<file path="src/rtl/systolic_drain_if.sv">
// Handshake and data bundle between the systolic array bottom row,
// the drain block and the result writeback path.
interface systolic_drain_if #(
  parameter int ARR_SIZE    = 4,
  parameter int VERTICAL_BW = 32,
  parameter int DEPTH       = 4
);
  localparam int ROW_W = ARR_SIZE * VERTICAL_BW;
  localparam int CNT_W = $clog2(DEPTH + 1);

  logic [ROW_W-1:0] i_array_op;
  logic             i_row_valid;
  logic [ROW_W-1:0] o_data;
  logic             o_valid;
  logic             i_ready;
  logic [CNT_W-1:0] o_count;
  logic             o_overflow;

  // Upstream/downstream side (array plus writeback path).
  modport master (
    output i_array_op, i_row_valid, i_ready,
    input  o_data, o_valid, o_count, o_overflow
  );

  // Drain block side.
  modport slave (
    input  i_array_op, i_row_valid, i_ready,
    output o_data, o_valid, o_count, o_overflow
  );
endinterface

</file>
<file path="src/rtl/systolic_drain.sv">
// Deskews the systolic array bottom-row bus (column k lags column 0 by k
// cycles) into whole rows and buffers them in a first-word-fall-through FIFO.
module systolic_drain #(
  parameter int ARR_SIZE    = 4,
  parameter int VERTICAL_BW = 32,
  parameter int DEPTH       = 4
) (
  input logic              clk,
  input logic              rst,
  systolic_drain_if.slave  bus
);
  localparam int ROW_W = ARR_SIZE * VERTICAL_BW;
  localparam int CNT_W = $clog2(DEPTH + 1);
  localparam int PTR_W = (DEPTH > 1) ? $clog2(DEPTH) : 1;

  logic [ROW_W-1:0] aligned_row;
  logic             aligned_valid;

  // Column k is delayed ARR_SIZE-1-k cycles so every column lines up with the
  // last one, which is taken straight off the bus.
  for (genvar k = 0; k < ARR_SIZE; k++) begin : g_col
    localparam int NS = ARR_SIZE - 1 - k;
    if (NS == 0) begin : g_pass
      assign aligned_row[k*VERTICAL_BW +: VERTICAL_BW] = bus.i_array_op[k*VERTICAL_BW +: VERTICAL_BW];
    end else begin : g_dly
      logic [VERTICAL_BW-1:0] stg [NS];
      // Shift the column word down its delay line.
      always_ff @(posedge clk) begin
        if (rst) begin
          for (int i = 0; i < NS; i++) stg[i] <= '0;
        end else begin
          stg[0] <= bus.i_array_op[k*VERTICAL_BW +: VERTICAL_BW];
          for (int i = 1; i < NS; i++) stg[i] <= stg[i-1];
        end
      end
      assign aligned_row[k*VERTICAL_BW +: VERTICAL_BW] = stg[NS-1];
    end
  end

  // The row-valid tag travels alongside column 0 so it marks the aligned row.
  if (ARR_SIZE > 1) begin : g_tag
    logic [ARR_SIZE-2:0] tag;
    // Shift the row-valid tag.
    always_ff @(posedge clk) begin
      if (rst) begin
        tag <= '0;
      end else begin
        tag[0] <= bus.i_row_valid;
        for (int i = 1; i < ARR_SIZE - 1; i++) tag[i] <= tag[i-1];
      end
    end
    assign aligned_valid = tag[ARR_SIZE-2];
  end else begin : g_notag
    assign aligned_valid = bus.i_row_valid;
  end

  logic [ROW_W-1:0] mem [DEPTH];
  logic [PTR_W-1:0] wr_ptr;
  logic [PTR_W-1:0] rd_ptr;
  logic [CNT_W-1:0] count;
  logic             overflow;
  logic             full;
  logic             pop;
  logic             push;

  // A full FIFO still accepts a row when the head leaves in the same cycle.
  assign full = (count == CNT_W'(DEPTH));
  assign pop  = bus.o_valid && bus.i_ready;
  assign push = aligned_valid && (!full || pop);

  // Row storage; contents need no reset because the output is masked by count.
  always_ff @(posedge clk) begin
    if (push) mem[wr_ptr] <= aligned_row;
  end

  // Pointers, occupancy and sticky overflow.
  always_ff @(posedge clk) begin
    if (rst) begin
      wr_ptr   <= '0;
      rd_ptr   <= '0;
      count    <= '0;
      overflow <= 1'b0;
    end else begin
      if (push) wr_ptr <= (wr_ptr == PTR_W'(DEPTH - 1)) ? '0 : wr_ptr + PTR_W'(1);
      if (pop)  rd_ptr <= (rd_ptr == PTR_W'(DEPTH - 1)) ? '0 : rd_ptr + PTR_W'(1);
      if (push && !pop)      count <= count + CNT_W'(1);
      else if (pop && !push) count <= count - CNT_W'(1);
      if (aligned_valid && full && !pop) overflow <= 1'b1;
    end
  end

  assign bus.o_valid    = (count != '0);
  assign bus.o_count    = count;
  assign bus.o_overflow = overflow;
  assign bus.o_data     = bus.o_valid ? mem[rd_ptr] : '0;
endmodule

</file>
<file path="src/flat_wrapper.sv">
// flat-port wrapper written by rule: the top's interface ports become plain ports
module systolic_drain_flat 
#(
  parameter int ARR_SIZE    = 4,
  parameter int VERTICAL_BW = 32,
  parameter int DEPTH       = 4
)
  (clk, rst, bus_i_array_op, bus_i_row_valid, bus_i_ready, bus_o_data, bus_o_valid, bus_o_count, bus_o_overflow);
  systolic_drain_if #(.ARR_SIZE(ARR_SIZE), .VERTICAL_BW(VERTICAL_BW), .DEPTH(DEPTH)) bus_i ();
  input logic clk;
  input logic rst;
  input wire logic [$bits(bus_i.i_array_op)-1:0] bus_i_array_op;
  input wire logic [$bits(bus_i.i_row_valid)-1:0] bus_i_row_valid;
  input wire logic [$bits(bus_i.i_ready)-1:0] bus_i_ready;
  output wire logic [$bits(bus_i.o_data)-1:0] bus_o_data;
  output wire logic [$bits(bus_i.o_valid)-1:0] bus_o_valid;
  output wire logic [$bits(bus_i.o_count)-1:0] bus_o_count;
  output wire logic [$bits(bus_i.o_overflow)-1:0] bus_o_overflow;
  assign bus_i.i_array_op = bus_i_array_op;
  assign bus_i.i_row_valid = bus_i_row_valid;
  assign bus_i.i_ready = bus_i_ready;
  assign bus_o_data = bus_i.o_data;
  assign bus_o_valid = bus_i.o_valid;
  assign bus_o_count = bus_i.o_count;
  assign bus_o_overflow = bus_i.o_overflow;
  systolic_drain #(.ARR_SIZE(ARR_SIZE), .VERTICAL_BW(VERTICAL_BW), .DEPTH(DEPTH)) u_core (.clk(clk), .rst(rst), .bus(bus_i));
endmodule
</file>
<file path="config.mk">
export PLATFORM = asap7
export DESIGN_NAME = systolic_drain_flat
export DESIGN_NICKNAME = d
export VERILOG_FILES = /design/src/rtl/systolic_drain_if.sv /design/src/rtl/systolic_drain.sv /design/src/flat_wrapper.sv
export SDC_FILE = /design/constraint.sdc
export NUM_CORES = 1
export LEC_CHECK = 0
export ABC_CLOCK_PERIOD_IN_PS = 320
export BUFFER_PORTS_ARGS = -buffer_cell BUFx2_ASAP7_75t_R
export CORE_MARGIN = 3
export CORE_UTILIZATION = 60
export CORNER = TC
export DETAILED_ROUTE_END_ITERATION = 6
export PLACE_DENSITY = 0.82
export SLEW_MARGIN = 20
export SYNTH_ARGS = -nofsm -noshare
export SYNTH_HDL_FRONTEND = slang
export SYNTH_SLANG_ARGS = --single-unit
</file>
<file path="constraint.sdc">
# times in ps, capacitances in fF
create_clock -name clk -period 320 [get_ports clk]
set_clock_uncertainty 10 [all_clocks]
set_input_delay 16 -clock clk [delete_from_list [all_inputs] [get_ports clk]]
set_output_delay 16 -clock clk [all_outputs]
set_load 10 [all_outputs]
</file>
<file path="asap7_excerpts/config.mk">
# Some lines of asap7/config.mk
# A value set with ?= is a default, which the design's own settings replace.
export DONT_USE_CELLS          = *x1p*_ASAP7* *xp*_ASAP7*
export DONT_USE_CELLS          += SDF* ICG*
export IO_PLACER_H             ?= M4
export IO_PLACER_V             ?= M5
export PLACE_DENSITY ?= 0.60
export MIN_ROUTING_LAYER       ?= M2
export MIN_CLK_ROUTING_LAYER   ?= M4
export MAX_ROUTING_LAYER       ?= M7
</file>
<file path="asap7_excerpts/tech.lef">
# Some lines of asap7/lef/asap7_tech_1x_201209.lef
LAYER M2
  TYPE ROUTING ;
  DIRECTION HORIZONTAL ;
  WIDTH 0.018 ;
  PITCH 0.045 0.036 ;
END M2
LAYER M3
  TYPE ROUTING ;
  DIRECTION VERTICAL ;
  PITCH 0.036 ;
  WIDTH 0.018 ;
END M3
LAYER M4
  TYPE ROUTING ;
  DIRECTION HORIZONTAL ;
  PITCH 0.048 ;
  WIDTH 0.024 ;
END M4
LAYER M5
  TYPE ROUTING ;
  DIRECTION VERTICAL ;
  PITCH 0.048 ;
  WIDTH 0.024 ;
END M5
LAYER M6
  TYPE ROUTING ;
  DIRECTION HORIZONTAL ;
  PITCH 0.064 ;
  WIDTH 0.032 ;
END M6
LAYER M7
  TYPE ROUTING ;
  DIRECTION VERTICAL ;
  PITCH 0.064 ;
  WIDTH 0.032 ;
  TYPE ROUTING ;
  DIRECTION VERTICAL ;
END M7
# Some lines of asap7/lef/asap7sc7p5t_28_R_1x_220121a.lef
SITE asap7sc7p5t
  CLASS CORE ;
  SIZE 0.054 BY 0.270 ;
END asap7sc7p5t
</file>
<file path="asap7_excerpts/setRC.tcl">
# Some lines of asap7/setRC.tcl
# Resistance in kohm and capacitance in fF, per um of wire. Final timing uses extracted values instead.
set_layer_rc -layer M2 -resistance 4.62311E-02 -capacitance 1.84542E-01
set_layer_rc -layer M3 -resistance 3.63251E-02 -capacitance 1.53955E-01
set_layer_rc -layer M4 -resistance 2.03083E-02 -capacitance 1.89434E-01
set_layer_rc -layer M5 -resistance 1.93005E-02 -capacitance 1.71593E-01
set_layer_rc -layer M6 -resistance 1.18619E-02 -capacitance 1.76146E-01
set_layer_rc -layer M7 -resistance 1.25311E-02 -capacitance 1.47030E-01
set_wire_rc -signal -resistance 3.23151E-02 -capacitance 1.73323E-01
set_wire_rc -clock -resistance 5.13971E-02 -capacitance 1.44549E-01
</file>
<file path="asap7_excerpts/cells.lib">
/* Parts of the Liberty data used for synthesis and timing (excerpt, values as in the source). It
   holds, for a selection of cell families, the type with the most total area after synthesis of run
   1. Some cells of the worst setup path after layout of run 1 are included. Some of that path's
   arcs have their delay table, in full. Where several tables fit an arc's edges, the slowest sets
   its delay; tables that set no delay on this path are left out. Further tables are examples, with
   their first few index points only. All files have the units and conditions of the first. Other
   cells, attributes and tables are omitted. */
/* asap7/lib/NLDM/asap7sc7p5t_INVBUF_RVT_TT_nldm_220122.lib.gz */
library (asap7sc7p5t_INVBUF_RVT_TT_nldm_211120) {
  delay_model : table_lookup;
  capacitive_load_unit (1,ff);
  leakage_power_unit : "1pW";
  time_unit : "1ps";
  voltage_unit : "1V";
  nom_temperature : 25;
  nom_voltage : 0.7;
  operating_conditions (PVT_0P7V_25C) {
    process : 1;
    temperature : 25;
    voltage : 0.7;
  }
  lu_table_template (delay_template_7x7_x1) {
    variable_1 : input_net_transition;
    variable_2 : total_output_net_capacitance;
  }
  cell (BUFx12f_ASAP7_75t_R) {
    area : 0.26244;
    pin (Y) {
      direction : output;
      function : "A";
      timing () {
        related_pin : "A";
        timing_sense : positive_unate;
        timing_type : combinational;
        cell_fall (delay_template_7x7_x1) {
          index_1 ("5, 10, 20, 40, 80, 160, 320");
          index_2 ("5.76, 11.52, 23.04, 46.08, 92.16, 184.32, 368.64");
          values ( \
            "16.2531, 18.6136, 22.5512, 29.5339, 42.7988, 68.9533, 121.104", \
            "18.1214, 20.4883, 24.4453, 31.4325, 44.7167, 70.8636, 122.995", \
            "21.6225, 23.9807, 27.9103, 34.9016, 48.1752, 74.3416, 126.496", \
            "27.5888, 30.0249, 34.0631, 41.1239, 54.4568, 80.5981, 132.747", \
            "35.7581, 38.3931, 42.6129, 49.87, 63.2443, 89.4197, 141.538", \
            "46.9161, 49.8208, 54.4359, 61.9201, 75.4442, 101.596, 153.748", \
            "62.2664, 65.6266, 70.7808, 78.7848, 92.6449, 118.666, 170.649" \
          );
        }
      }
    }
    pin (A) {
      direction : input;
      capacitance : 2.34288;
    }
  }
}
/* asap7/lib/NLDM/asap7sc7p5t_OA_RVT_TT_nldm_211120.lib.gz */
library (asap7sc7p5t_OA_RVT_TT_nldm_211120) {
  lu_table_template (delay_template_7x7_x1) {
    variable_1 : input_net_transition;
    variable_2 : total_output_net_capacitance;
  }
  cell (OA211x2_ASAP7_75t_R) {
    area : 0.11664;
    pin (Y) {
      direction : output;
      function : "(A1 * B * C) + (A2 * B * C)";
      timing () {
        related_pin : "B";
        timing_sense : positive_unate;
        timing_type : combinational;
        when : "(A1 * !A2 * C)";
        cell_rise (delay_template_7x7_x1) {
          index_1 ("5, 10, 20, 40, 80, 160, 320");
          index_2 ("1.44, 2.88, 5.76, 11.52, 23.04, 46.08, 92.16");
          values ( \
            "26.8818, 31.0281, 37.9467, 50.1632, 73.3095, 118.95, 209.947", \
            "28.1596, 32.3016, 39.224, 51.4423, 74.5994, 120.24, 211.237", \
            "30.5514, 34.6914, 41.607, 53.8302, 76.9886, 122.632, 213.629", \
            "35.2752, 39.3389, 46.2939, 58.5393, 81.6918, 127.335, 218.341", \
            "41.9264, 46.1961, 53.2508, 65.6439, 88.9359, 134.556, 225.561", \
            "51.2386, 55.7007, 62.8966, 75.3575, 98.6888, 144.629, 235.633", \
            "61.6495, 66.6284, 74.2375, 86.9493, 110.284, 155.894, 247.075" \
          );
        }
      }
    }
    pin (A1) {
      direction : input;
      capacitance : 0.488092;
    }
    pin (A2) {
      direction : input;
      capacitance : 0.516908;
    }
    pin (B) {
      direction : input;
      capacitance : 0.393812;
    }
    pin (C) {
      direction : input;
      capacitance : 0.404454;
    }
  }
  cell (OA21x2_ASAP7_75t_R) {
    area : 0.10206;
    leakage_power () {
      value : 177.822;
    }
    pin (Y) {
      direction : output;
      function : "(A1 * B) + (A2 * B)";
    }
    pin (A1) {
      direction : input;
      capacitance : 0.554684;
    }
    pin (A2) {
      direction : input;
      capacitance : 0.584891;
    }
    pin (B) {
      direction : input;
      capacitance : 0.572654;
    }
  }
}
/* asap7/lib/NLDM/asap7sc7p5t_SEQ_RVT_TT_nldm_220123.lib */
library (asap7sc7p5t_SEQ_RVT_TT_nldm_220123) {
  lu_table_template (delay_template_7x7) {
    variable_1 : input_net_transition;
    variable_2 : total_output_net_capacitance;
  }
  power_lut_template (passive_power_template_7x1) {
    variable_1 : input_transition_time;
  }
  cell (DFFHQNx1_ASAP7_75t_R) {
    area : 0.2916;
    leakage_power () {
      value : 229.737;
    }
    pin (QN) {
      direction : output;
      function : "IQN";
    }
    pin (CLK) {
      direction : input;
      capacitance : 0.474736;
      internal_power () {
        when : "(!D * !QN)";
        fall_power (passive_power_template_7x1) {
          index_1 ("5, 10");
          values ( \
            "0.573837, 0.570405" \
          );
        }
      }
    }
    pin (D) {
      direction : input;
      capacitance : 0.558822;
    }
    ff (IQN,IQNN) {
      clocked_on : "CLK";
      next_state : "!D";
    }
  }
  cell (DFFHQNx3_ASAP7_75t_R) {
    area : 0.32076;
    pin (QN) {
      direction : output;
      function : "IQN";
      timing () {
        related_pin : "CLK";
        timing_sense : non_unate;
        timing_type : rising_edge;
        cell_fall (delay_template_7x7) {
          index_1 ("5, 10, 20, 40, 80, 160, 320");
          index_2 ("1.44, 2.88, 5.76, 11.52, 23.04, 46.08, 92.16");
          values ( \
            "65.6319, 70.5697, 78.444, 90.3344, 107.964, 136.985, 189.177", \
            "67.3921, 72.3184, 80.1993, 92.085, 109.699, 138.738, 190.93", \
            "70.7172, 75.6469, 83.527, 95.4134, 113.024, 142.064, 194.257", \
            "76.4094, 81.3386, 89.2178, 101.099, 118.714, 147.756, 199.949", \
            "84.2538, 89.1599, 97.0258, 108.901, 126.564, 155.562, 207.782", \
            "94.5852, 99.5327, 107.415, 119.269, 136.922, 165.946, 218.141", \
            "108.38, 113.31, 121.181, 133.074, 150.678, 179.752, 231.911" \
          );
        }
      }
    }
    pin (CLK) {
      direction : input;
      capacitance : 0.475262;
    }
    pin (D) {
      direction : input;
      capacitance : 0.55868;
    }
    ff (IQN,IQNN) {
      clocked_on : "CLK";
      next_state : "!D";
    }
  }
}
/* asap7/lib/NLDM/asap7sc7p5t_SIMPLE_RVT_TT_nldm_211120.lib.gz */
library (asap7sc7p5t_SIMPLE_RVT_TT_nldm_211120) {
  cell (NAND2x1_ASAP7_75t_R) {
    area : 0.08748;
    leakage_power () {
      value : 91.2355;
    }
    pin (Y) {
      direction : output;
      function : "(!A) + (!B)";
    }
    pin (A) {
      direction : input;
      capacitance : 0.990183;
    }
    pin (B) {
      direction : input;
      capacitance : 0.990331;
    }
  }
}
</file>
# After elaboration in Yosys (flattened, before gate mapping)
# Memories as Yosys holds them, arrays and structs flattened. A register that Yosys moved wholly into a read port is not among the register bits.
# Index checks and enable logic that the tools add are counted.
# totals
reg_bits	11
mem_bits_rw	704
elab_cells	53
n_memories	4
# classes
addsub	4
n_eq_ne	3
mux	19
bitwise_logic	5
n_reduce_logical	13
# mem_list
memory	depth	word_bits	read_ports	rd_ports_with_merged_regs	write_ports	line	rtl
u_core.mem	4	128	1	1	1	systolic_drain.sv:57	logic [ROW_W-1:0] mem [DEPTH];
u_core.g_col[0].g_dly.stg	3	32	3	0	3	systolic_drain.sv:26	logic [VERTICAL_BW-1:0] stg [NS];
u_core.g_col[1].g_dly.stg	2	32	2	0	2	systolic_drain.sv:26	
u_core.g_col[2].g_dly.stg	1	32	1	0	1	systolic_drain.sv:26	
# op_table
cell	n
$mux W32	6
$mux W128	1
$reduce_or A32 Y1	1
$mux W2	4
$logic_and A1 B1 Y1	6
$mux W1	6
$mux W3	2
$or A1 B1 Y1	5
$add A2 B1 Y2 const B	2
$eq A2 B2 Y1 const B	2
$add A3 B1 Y3 const B	1
$eq A3 B3 Y1 const B	1
$logic_not A1 Y1	3
$reduce_bool A3 Y1	1
$sub A3 B1 Y3 const B	1
$reduce_bool A2 Y1	1
$logic_or A1 B1 Y1	1

# Logic depth before layout (Yosys ltp)
# Gate-level depths: netlist of run 1.
# logic_depth
word_depth	8
depth_mapped	8

# Worst setup path before layout of run 1
# No wires, ideal clock.
# synth_path
kind	register -> output
startpoint	register u_core.count[0] (netlist: u_core.bus.o_count[0])
endpoint	output port bus_o_data[118]
arrival_time_ps	238.4
required_ps	294.0
path_slack_ps	55.6
stages_incl_launch_ff	6
cell_sequence	DFFHQNx1 -> BUFx6f -> NAND3x1 -> BUFx2 -> BUFx2 -> OA21x2
# synth_between
elab_chain_cells	2
# synth_lines
item	line	rtl
start, declared	systolic_drain.sv:60	logic [CNT_W-1:0] count;
start signal, assigned	systolic_drain.sv:86	if (push && !pop) count <= count + CNT_W'(1);
start signal, assigned	systolic_drain.sv:87	else if (pop && !push) count <= count - CNT_W'(1);
$reduce_bool A3 Y1	systolic_drain.sv:92	assign bus.o_valid = (count != '0);
named net bus_o_valid	flat_wrapper.sv:16	output wire logic [$bits(bus_i.o_valid)-1:0] bus_o_valid;
$mux W128	systolic_drain.sv:95	assign bus.o_data = bus.o_valid ? mem[rd_ptr] : '0;
end, declared	flat_wrapper.sv:15	output wire logic [$bits(bus_i.o_data)-1:0] bus_o_data;
# The timed path passes the listed nets, and every way through them passes these cells.

# Cells and area after synthesis of run 1, for the excerpt's cell types
# synth_cells_by_type
lib_cell	n	area_um2
DFFHQNx1	717	209.077
NAND2x1	453	39.628
OA21x2	323	32.965
OA211x2	261	30.443
BUFx12f	17	4.461
types not in the excerpt (19)	1359	112.281
total	3130	428.856

# Worst setup path after layout of run 1, arc by arc
# Loads are pin plus wire capacitance. Wire resistance can move a delay away from a plain table lookup.
# layout_path_start
kind	register -> output
launch_clock_arrival_ps	95.0
# layout_path_arcs
lib_cell	arc	edges	input_wire_delay_ps	input_slew_ps	load_fF	cell_delay_ps	t_out_ps
DFFHQNx3	CLK -> QN	rise -> fall	0.0	16.5	7.30	85.3	180.3
BUFx12f	A -> Y	fall -> fall	0.4	44.5	19.61	30.7	211.4
BUFx12f	A -> Y	fall -> fall	8.0	32.4	31.94	28.2	247.7
NAND2x1	B -> Y	fall -> rise	15.5	54.7	0.78	20.6	283.7
OA211x2	B -> Y	rise -> rise	0.1	21.6	0.90	29.4	313.1
OA21x2	A2 -> Y	rise -> rise	0.1	12.8	1.08	21.9	335.1
BUFx4f	A -> Y	rise -> rise	0.1	12.1	10.42	26.1	361.3
# layout_path_end
arrival_time_ps	362.9
required_ps	294.0
path_slack_ps	-68.9

==> summary.md, run 1 <==
| Metric | Value |
|---|---|
| Critical Path Fanout Max | `36` |
| Nets | `4,090` |
| Routed length per instance | `2.53 um` |
| Deepest clock path buffer count | `3` |
| R2R depth | `7` |
| Synth Area per Inst | `0.137 um^2` |
| Path type of the worst setup path | `reg2out` |
| PortBufs | `264` |
| Crit start category | `flip-flop` |
| Max Cap Viol | `0` |
| Fin util | `74.3%` |
| Hold EP | `u_core.mem[1][111]` |
| XOR/XNOR Fraction of Synth Area | `less than 1%` |
| GPL Wtd Cong | `0.560` |
| Synth warn | `2` |
| M2 Usage GRT | `roughly a quarter` |
| M4 GRT Util | `2.84%` |
| Routed via count | `30,900` |
| CTS Buf Count | `39` |
| RSZ-0062 raised after global routing | `true` |
| CP Capture Type | `output pin` |
| CTS tree | `done` |
| First-pass GRT wire length | `~16 mm` |
| Adder-Cell Fraction of Synth Area | `0%` |
| Die W | `roughly 33 um` |
| Hold_ws | `6.01 ps` |
| CP dominant cell by count | `BUFx12f` |
| Setup Viol. Count Final | `~180` |
| Area Overhead vs Synth | `22.3%` |
| Status | `finished, violations left` |
| Post-Route WL | `10.7 mm` |
| CP arrival | `roughly 360 ps` |
| Hold Vio Cnt, Final | `0` |
| R2R Setup Slk | `-15 ps` |
| Synthesized flop and latch total | `a little over 700` |
| Fraction of layout cells with a size suffix above 1 | `51.8%` |
| VDD IR-drop max | `8680 uV` |
| Clock sink total | `717` |
| Total track usage | `approximately 11%` |
| Drt pass-1 iters | `4` |
| Die Ht | `32.7 um` |
| GRT busiest layer | `M3` |
| Worst r2r src | `u_core.bus.o_count[2]` |
| Syn_nets | `3,262` |
| PnR worst setup slack | `-68.9 ps` |
| # rows | `98` |
| CTS H-tree lvls | `2` |
| Design Power | `6.43 mW` |
| Most common cell after layout, fill and taps aside | `BUFx2` |
| Final Slew Violations | `0` |
| CP required | `294 ps` |
| Initial DRC count | `around 700` |
| Slowest stage cell on the critical path | `DFFHQNx3` |
| Hold Startpoint | `bus_i_array_op[111]` |
| Clock Root Buffer | `BUFx8` |
| Top delay family on crit path | `flip-flops` |
| Bufs and invs on worst path | `3` |
| Failing checks | `setup timing` |
| I/O Pins | `265` |
| Largest family of logic cells by synthesized area | `compound AO/OA/AOI/OAI gates` |
| Synth Cell Area | `429 um^2` |
| Fill cells | `2,831` |
| Ant diodes | `0` |
| Placed cell count | `3,490` |
| Period Utilization, post-route | `122%` |
| CP max stage delay | `85 ps` |
| Worst-Skew Late Latency | `96 ps` |
| Worst-Margin Slew | `204 ps` |
| Worst hold path type | `in2reg` |
| Cell Pwr Density | `12,300 mW/mm^2` |
| Commonest non-fill, non-tap cells in the layout | `BUFx2, DFFHQNx1, NAND2x1, AND2x2, OA21x2` |
| # DRC | `0` |
| CP Cell Sequence | `BUFx12f > BUFx12f > NAND2x1 > OA211x2 > OA21x2 > BUFx4f` |
| Largest net degree at the start of global routing | `53` |
| Die area | `0.00107 mm^2` |
| Core area | `706 um^2` |
| Sequential-to-total area share from yosys stat | `48.8%` |
| HPWL after detailed placement | `roughly 6.3 mm` |
| Fmax | `approximately 2.6 GHz` |
| Post-Syn Instances | `approximately 3,100` |
| Worst slew margin | `36.3%` |
| Pre-CTS setup slack | `19.7 ps` |
| Clock-pin slew on the worst setup and hold paths | `about 17 ps` |
| Grt M3 use | `24.8%` |
| Post-synth cell types | `24` |
| Simple-gate share of the synthesized area | `20.3%` |
| Reg-to-Reg End | `u_core.mem[1][87]` |
| Min cycle time layout | `389 ps` |
| Vias per std cell | `7.30` |
| Vias in the first global route | `29,300` |
| Total gr overflow | `0` |
| Starting Density | `60.8%` |
| Hold Path Stages | `6` |
| Routed Antenna Nets | `0` |
| Non-Filler Instances | `around 4,200` |
| Compound-Gate Fraction of Synth Area | `22.9%` |
| Leakage | `about 550 nW` |
-- worst max-delay path by stage --
stage | endpoint | slack, ps | depth (start not counted)
6_report | bus_o_data[21] | -69 | 6
3_3_place_gp | u_core.mem[1][84] | 24 | 5
3_5_place_dp | bus_o_data[110] | 20 | 5
5_1_grt | bus_o_data[21] | -76 | 6
2_1_floorplan | bus_o_data[118] | 56 | 5
4_1_cts | bus_o_data[126] | -62 | 6
-- worst register-to-register path, delay by kind of cell, from the launching register on --
kind | cells | stage delay, ps
compound gates | 2 | 77
buf+inv | 3 | 94
simple gates | 2 | 78
flops | 1 | 58
-- cells by family after synthesis --
family | after synthesis
AOI/OAI and AO/OA | 913
buffers and inverters | 505
and+or+nand+nor | 993
DFF | 717
xor gates and xnor gates | 2
-- layout make-up --
type,count,area [um^2],area share [%]
Sequential cell,717,209,39.9
Multi-Input combinational cell,1908,187,35.6
Timing Repair Buffer,1025,91.8,17.5
Clock buffer,56,16.2,3.09
Inverter,266,11.8,2.24
Tap cell,246,7.17,1.37
Clock inverter,13,1.46,0.278
Timing Repair inverter,1,0.0875,0.0167
-- synthesized netlist by cell type --
| cell type | count | area share (%) |
|---|---|---|
| DFFHQNx1 | 717 | 49 |
| NAND2x1 | 453 | 9.2 |
| AND2x2 | 355 | 7.2 |
| OA21x2 | 323 | 7.7 |
| INVx1 | 266 | 2.7 |
| OA211x2 | 261 | 7.1 |
| AOI21x1 | 195 | 5.3 |
| NOR2x1 | 167 | 3.4 |
| BUFx2 | 163 | 2.8 |
| AO21x1 | 131 | 2.7 |
| BUFx3 | 42 | 0.86 |
| BUFx12f | 17 | 1.0 |
| BUFx6f | 17 | 0.58 |
| AND3x1 | 5 | 0.10 |
| OR3x1 | 4 | 0.082 |
| OR2x2 | 3 | 0.061 |
| AOI211x1 | 2 | 0.082 |
| NOR3x1 | 2 | 0.075 |
| XNOR2x2 | 2 | 0.075 |
| AND2x4 | 1 | 0.034 |
| AND4x1 | 1 | 0.024 |
| AO221x1 | 1 | 0.034 |
| NAND2x2 | 1 | 0.034 |
| NAND3x1 | 1 | 0.037 |
-- per-stage QoR --
step	TNS (ps)	area, um^2
after floorplan	0	429
after global placement	0	444
after detailed placement	0	444
after CTS	-7097	519
after global routing	-8976	524
final	-7267	524
-- metal layers --
metal | routed length (um) | up-vias | share of wire, %
M1 | - | 11800 | -
M2 | 3520 | 16500 | 33
M3 | 5480 | 2199 | 51
M4 | 1160 | 375 | 11
M5 | 556 | 8 | 5.2
M6 | 0 | 0 | 0
M7 | 0 | - | 0
-- sequential cells by signal (all words and copies together), names as in the netlist, named ones only --
register,cells
u_core.mem,512
u_core.g_col.g_dly.stg,192
u_core.bus.o_count,3
u_core.g_tag.tag,3
u_core.rd_ptr,2
u_core.wr_ptr,2
u_core.bus.o_overflow,1
-- power breakdown --
group	internal, mW	switching [mW]	total (mW)
Combinational	0.608	0.422	1.03
Clock	1.10	0.952	2.05
Sequential	3.10	0.244	3.35
Total	4.81	1.62	6.43
-- what timing repair did --
item	in CTS	in global routing
pin swaps	18	13
setup buffers	9	7
hold buffers	649	1
resized for setup	311	103
cloned	3	4
endpoints found under the setup margin	129	153
endpoints found under the hold margin	272	1
Power figures use the tool's default switching activity.
==> inputs of run 2 (changes only) <==
--- a/config.mk
+++ b/config.mk
@@ -11,7 +11,7 @@
 export CORE_UTILIZATION = 60
 export CORNER = TC
 export DETAILED_ROUTE_END_ITERATION = 6
-export PLACE_DENSITY = 0.82
+export PLACE_DENSITY = 0.91
 export SLEW_MARGIN = 20
 export SYNTH_ARGS = -nofsm -noshare
 export SYNTH_HDL_FRONTEND = slang
==> run 2 against run 1 <==
  * The run still ends with setup timing unresolved
  * Wire length up 9.4%
  * Design area up 2.2%
  * Power up 1.1%
  * Die area unchanged
  * Via count up 4.2%
  * Clock power about the same
  * Global-route usage up 0.070 points
  * Flip-flop and latch count unchanged
  * Largest cell class unchanged
  * Combinational power about the same
  * Sequential share of layout area down 0.86 points
==> summary.md, run 2 (synthesis results as in run 1) <==
| Metric | Value |
|---|---|
| Path type of the worst setup path | `reg2out` |
| Clock sink total | `717 (unchanged)` |
| CTS H-tree lvls | `2 (unchanged)` |
| I/O Pins | `265 (unchanged)` |
| First-pass GRT wire length | `15.9 mm (-0.21%)` |
| VDD IR-drop max | `7030 uV (-19%)` |
| Fmax | `2.54 GHz (-1.1%)` |
| # rows | `98 (unchanged)` |
| Max Cap Viol | `0 (unchanged)` |
| Cell-internal power | `4.86 mW (+1.1%)` |
| Die Ht | `32.7 um (unchanged)` |
| Top flop regs | `u_core.mem (512), u_core.g_col.g_dly.stg (192)` |
| CTS tree | `done` |
| Clock power share | `31.9% (about the same)` |
| Ant diodes | `0 (unchanged)` |
| DP Area | `444 um^2 (-0.11%)` |
| Fraction of layout cells with a size suffix above 1 | `52.9% (+1.1 points)` |
| Worst-Skew Late Latency | `99 ps (+3 ps)` |
| Vias in the first global route | `28,900 (-1.5%)` |
| Total track usage | `11.5% (+0.070 points)` |
| Die W | `32.7 um (unchanged)` |
| Critical Path Fanout Max | `31 (-14%)` |
| RSZ-0062 raised after global routing | `true` |
| PnR worst setup slack | `-73.1 ps (-4.17 ps)` |
| Setup Total Neg Slack | `-7916 ps (-649 ps)` |
| Largest net degree at the start of global routing | `137 (+160%)` |
| Drt pass-1 iters | `7 (+3)` |
| Clock Root Buffer | `BUFx8` |
| Area Overhead vs Synth | `25.0%` |
| Crit start category | `flip-flop` |
| Deepest clock path buffer count | `3 (unchanged)` |
| Hold Vio Cnt, Final | `0 (unchanged)` |
| CP required | `294 ps (about the same)` |
| HPWL after detailed placement | `5.67 mm (-10%)` |
| Period Utilization, post-route | `123% (+1.3 points)` |
| Min cycle time layout | `393 ps (+4.17 ps)` |
| Cell Pwr Density | `12,100 mW/mm^2 (-1.1%)` |
| Failing checks | `setup timing` |
| GPL Wtd Cong | `0.546 (-2.6%)` |
| Leakage | `586 nW (+5.6%)` |
| Worst slew margin | `41.0% (+4.7 points)` |
| Status | `finished, violations left` |
| Routed length per instance | `2.74 um (+8.2%)` |
| Psw | `1.63 mW (+0.89%)` |
| CTS Buf Count | `38 (-2.6%)` |
| Reg with most FFs | `u_core.mem` |
| Max reg flops | `512 (unchanged)` |
| Initial DRC count | `818 (+14%)` |
| Switching share of power | `25.1% (-0.044 points)` |
| Commonest non-fill, non-tap cells in the layout | `BUFx2, DFFHQNx1, NAND2x1, AND2x2, OA21x2` |
| Starting Density | `60.8% (unchanged)` |
| Total gr overflow | `0 (unchanged)` |
| Setup Viol. Count Final | `138 (-23%)` |
| CP arrival | `367 ps (+4 ps)` |
| Cell area after layout | `536 um^2 (+2.2%)` |
| Vias per std cell | `7.52 (+3.1%)` |
| Post-Route WL | `11.7 mm (+9.4%)` |
| Worst-Margin Slew | `189 ps (-15.0 ps)` |
| Comb pwr share | `16.3% (+0.3 points)` |
| Worst hold path type | `in2reg` |
| Most common cell after layout, fill and taps aside | `BUFx2` |
| Die area | `0.00107 mm^2 (unchanged)` |
| Final Slew Violations | `0 (unchanged)` |
| Reg power frac | `51.8% (-0.3 points)` |
| Clock-pin slew on the worst setup and hold paths | `24 ps (+6 ps)` |
| Core area | `706 um^2 (unchanged)` |
| PortBufs | `264 (unchanged)` |
| Routed Antenna Nets | `0 (unchanged)` |
| # DRC | `0 (unchanged)` |
| CP Capture Type | `output pin` |
| Nets | `4,137 (+1.1%)` |
| Routed via count | `32,200 (+4.2%)` |
| Fill cells | `2,349 (-17%)` |
## run 2: worst paths after layout
check	startpoint	to	slack, ps	cells after the start
setup reg to reg	u_core.bus.o_count[0]	u_core.mem[0][100]	-12	7
hold reg to reg	u_core.g_col[1].g_dly.stg[0][13]	u_core.g_col[1].g_dly.stg[0][45]	32	1
setup / recovery	flip-flop	bus_o_data[53]	-73	5
hold / removal	rst	u_core.g_col[1].g_dly.stg[0][61]	5	5
## run 2: cell type report
| cell class | instances | area [um^2] | area share, % |
|---|---|---|---|
| Multi-Input combinational cell | 1908 | 188 | 35.2 |
| Sequential cell | 717 | 209 | 39.0 |
| Tap cell | 246 | 7.17 | 1.34 |
| Clock inverter | 6 | 0.554 | 0.103 |
| Clock buffer | 61 | 17.0 | 3.18 |
| Inverter | 266 | 11.7 | 2.18 |
| Timing Repair Buffer | 1074 | 102 | 19.0 |
## run 2: what timing repair did
| item | 4_1_cts | 5_1_grt |
|---|---|---|
| pin swaps | 0 | 44 |
| cloned | 5 | 32 |
| setup buffers | 0 | 19 |
| endpoints found under the setup margin | 129 | 184 |
| hold endpoints to repair | 239 | 2 |
| hold buffers | 668 | 2 |
| resized for setup | 170 | 381 |
## run 2: power groups by stage
stage	clock [mW]	combinational, mW	sequential [mW]
detailed placement	0	0.814	3.43
floorplan	0	0.713	3.40
finish	2.07	1.06	3.36
global placement	0	0.799	3.42
global route	2.13	1.10	3.38
CTS	2.05	0.974	3.34
## run 2: through the flow
step                      cells  power (mW)  setup WS, ps  util (%)  hold slack (ps)
final                      4278        6.50         -73.1      75.9             5.08
after global routing       4278        6.60         -80.5      75.9             1.74
after CTS                  4224        6.37         -62.1      72.9            0.121
after detailed placement   3484        4.24          19.1      62.9             28.8
after global placement     3484        4.22          10.1      62.9             28.6
after floorplan            3130        4.11          55.6         -             12.0
## run 2: worst max-delay path, cell delays in order (launching register included)
cell and delay, ps:
DFFHQNx3 84, BUFx12f 32, BUFx12f 24, OA211x2 52, OA21x2 27, BUFx6f 23
## run 2: per-layer routing
layer / GRT usage, % / wire (um)
M7: 0 / 0
M6: 0 / 0
M5: 3.79 / 687
M4: 3.05 / 1430
M3: 25.4 / 6100
M2: 23.3 / 3500
==> inputs of run 3 (changes only) <==
--- a/config.mk
+++ b/config.mk
@@ -8,10 +8,10 @@
 export ABC_CLOCK_PERIOD_IN_PS = 320
 export BUFFER_PORTS_ARGS = -buffer_cell BUFx2_ASAP7_75t_R
 export CORE_MARGIN = 3
-export CORE_UTILIZATION = 60
+export CORE_UTILIZATION = 55
 export CORNER = TC
 export DETAILED_ROUTE_END_ITERATION = 6
-export PLACE_DENSITY = 0.91
+export PLACE_DENSITY = 0.85
 export SLEW_MARGIN = 20
 export SYNTH_ARGS = -nofsm -noshare
 export SYNTH_HDL_FRONTEND = slang
==> run 3 against run 2 <==
  * The run still ends with setup timing unresolved
  * First-iteration DRC count is 9.5% lower
  * Design area about the same
  * Wire length decreased by 6.1%
  * Global-route usage fell by 0.99 points
  * Worst hold slack improved by 3.3 ps
  * Non-clock buffer count is 16 higher
  * Sequential share of layout area about the same
  * Clock-buffer cell count is 1 lower
==> summary.md, run 3 (synthesis results as in run 1) <==
| Metric | Value |
|---|---|
| RSZ-0062 raised after global routing | `true` |
| Period Utilization, post-route | `131% (+8.6 points)` |
| Clock Root Buffer | `BUFx8` |
| Vias per std cell | `7.26 (-3.5%)` |
| Critical Path Fanout Max | `61 (+97%)` |
| Worst-Skew Late Latency | `97 ps (-2 ps)` |
| Total track usage | `10.5% (-0.99 points)` |
| CTS Buf Count | `39 (+2.6%)` |
| Largest net degree at the start of global routing | `67 (-51%)` |
| Cell Pwr Density | `11,900 mW/mm^2 (-1.5%)` |
| CP Capture Type | `output pin` |
| Failing checks | `setup timing` |
| Hold Vio Cnt, Final | `0 (unchanged)` |
| # rows | `102 (+4.1%)` |
| Setup Total Neg Slack | `-8729 ps (-813 ps)` |
| Die W | `33.9 um (+3.6%)` |
| CTS H-tree lvls | `2 (unchanged)` |
| Nets | `4,154 (+0.41%)` |
| Vias in the first global route | `28,900 (+0.080%)` |
| CP arrival | `395 ps (+28 ps)` |
| I/O Pins | `265 (unchanged)` |
| Fin util | `69.8% (-6.1 points)` |
| Setup Viol. Count Final | `131 (-5.1%)` |
| Status | `finished, violations left` |
| Worst-Margin Slew | `172 ps (-17.2 ps)` |
| Area of the multi-input gates | `187 um^2 (-0.78%)` |
| Max Cap Viol | `0 (unchanged)` |
| Non-Filler Instances | `4,306 (+0.65%)` |
| Max reg flops | `512 (unchanged)` |
| Fmax | `2.38 GHz (-6.6%)` |
| Fraction of layout cells with a size suffix above 1 | `52.6% (-0.28 points)` |
| Core area | `767 um^2 (+8.7%)` |
| Min cycle time layout | `421 ps (+27.7 ps)` |
| Worst slew margin | `46.3% (+5.4 points)` |
| Hold Startpoint | `bus_i_array_op[17]` |
| Placed cell count | `3,504 (+0.57%)` |
| Die Ht | `33.9 um (+3.6%)` |
| Routed length per instance | `2.56 um (-6.7%)` |
| Clock sink total | `717 (unchanged)` |
| Top flop regs | `u_core.mem (512), u_core.g_col.g_dly.stg (192)` |
| CP required | `294 ps (about the same)` |
| Crit start category | `flip-flop` |
| Routed via count | `31,300 (-2.9%)` |
| Commonest non-fill, non-tap cells in the layout | `BUFx2, DFFHQNx1, NAND2x1, AND2x2, OA21x2` |
| Ant diodes | `0 (unchanged)` |
| Area Overhead vs Synth | `25.0% (about the same)` |
| Fill cells | `2,852 (+21%)` |
| First-pass GRT wire length | `15.6 mm (-1.8%)` |
| Reg with most FFs | `u_core.mem` |
| Total gr overflow | `0 (unchanged)` |
| Register area | `209 um^2 (unchanged)` |
| Design Power | `6.40 mW (-1.5%)` |
| GPL Wtd Cong | `0.545 (about the same)` |
| Deepest clock path buffer count | `3 (unchanged)` |
| Initial DRC count | `740 (-9.5%)` |
| Starting Density | `55.9% (-4.9 points)` |
| Routed Antenna Nets | `0 (unchanged)` |
| CTS tree | `done` |
| Path type of the worst setup path | `reg2out` |
| Post-Route WL | `11.0 mm (-6.1%)` |
| VDD IR-drop max | `6970 uV (-0.78%)` |
| Drt pass-1 iters | `4 (-3)` |
| PnR worst setup slack | `-101 ps (-27.7 ps)` |
| Worst r2r src | `u_core.bus.o_count[1]` |
| Final Slew Violations | `0 (unchanged)` |
| Worst hold path type | `in2reg` |
| Most common cell after layout, fill and taps aside | `BUFx2` |
| Clock-pin slew on the worst setup and hold paths | `20 ps (-4 ps)` |
| Die area | `0.00115 mm^2 (+7.4%)` |
| PortBufs | `264 (unchanged)` |
| Leakage | `584 nW (-0.27%)` |
| # DRC | `0 (unchanged)` |
| HPWL after detailed placement | `5.80 mm (+2.2%)` |
[run 3: changes by cell type in the layout (fill, tap and decap cells not counted), sizes merged]
cell / delta
CKINVDC: +2
BUF: +15
INV: +1
[run 3: what timing repair did]
action / in CTS / in global routing
gates cloned: 5 / 34
setup endpoints to repair: 129 / 129
hold endpoints to repair: 286 / 1
setup buffers: 8 / 1
pin swaps: 27 / 31
hold buffers: 683 / 1
resized for setup: 350 / 183
[run 3: metrics by stage]
stage / hold slack (ps) / cell area [um^2] / setup WS [ps]
after floorplan: 12.0 / 429 / 55.6
after global placement: 28.6 / 445 / 30.3
after detailed placement: 28.7 / 445 / 26.0
after CTS: 0.0997 / 524 / -61.7
after global routing: 3.54 / 536 / -107
final: 8.36 / 536 / -101
[run 3: power by group]
group	switching, mW	internal, mW
clock	0.944	1.06
sequential	0.248	3.10
combinational	0.412	0.627
[run 3: final cells by class]
class	instances	share of cell area [%]
clock buffer	60	2.98
clock inverter	9	0.272
inverter	266	2.18
multi-input combinational	1908	34.9
sequential	717	39.0
tap	256	1.39
timing repair buffer	1090	19.3
[run 3: path summary, 6_finish.rpt]
check                                                        end  slack, ps  cells past startpoint
worst min-delay path            u_core.g_col[0].g_dly.stg[0][17]          8                      7
worst max register to register                 u_core.mem[0][82]         -3                      6
worst max-delay path                              bus_o_data[62]       -101                      4
worst min register to register  u_core.g_col[1].g_dly.stg[0][55]         34                      1
[run 3: critical path, stage by stage, from the launching register on]
cell	delay, ps
DFFHQNx3	85
BUFx16f	33
OA211x2	79
OA21x2	27
BUFx4f	26
[run 3: layer usage]
| layer | part of all wire, % | routed length [um] | track usage [%] | vias to the layer above |
|---|---|---|---|---|
| M7 | 0 | 0 | 0 | - |
| M6 | 0 | 0 | 0 | 0 |
| M5 | 4.4 | 480 | 2.90 | 8 |
| M4 | 12 | 1300 | 2.83 | 369 |
| M3 | 52 | 5750 | 23.5 | 2179 |
| M2 | 32 | 3470 | 21.3 | 16800 |
| M1 | - | - | - | 11900 |
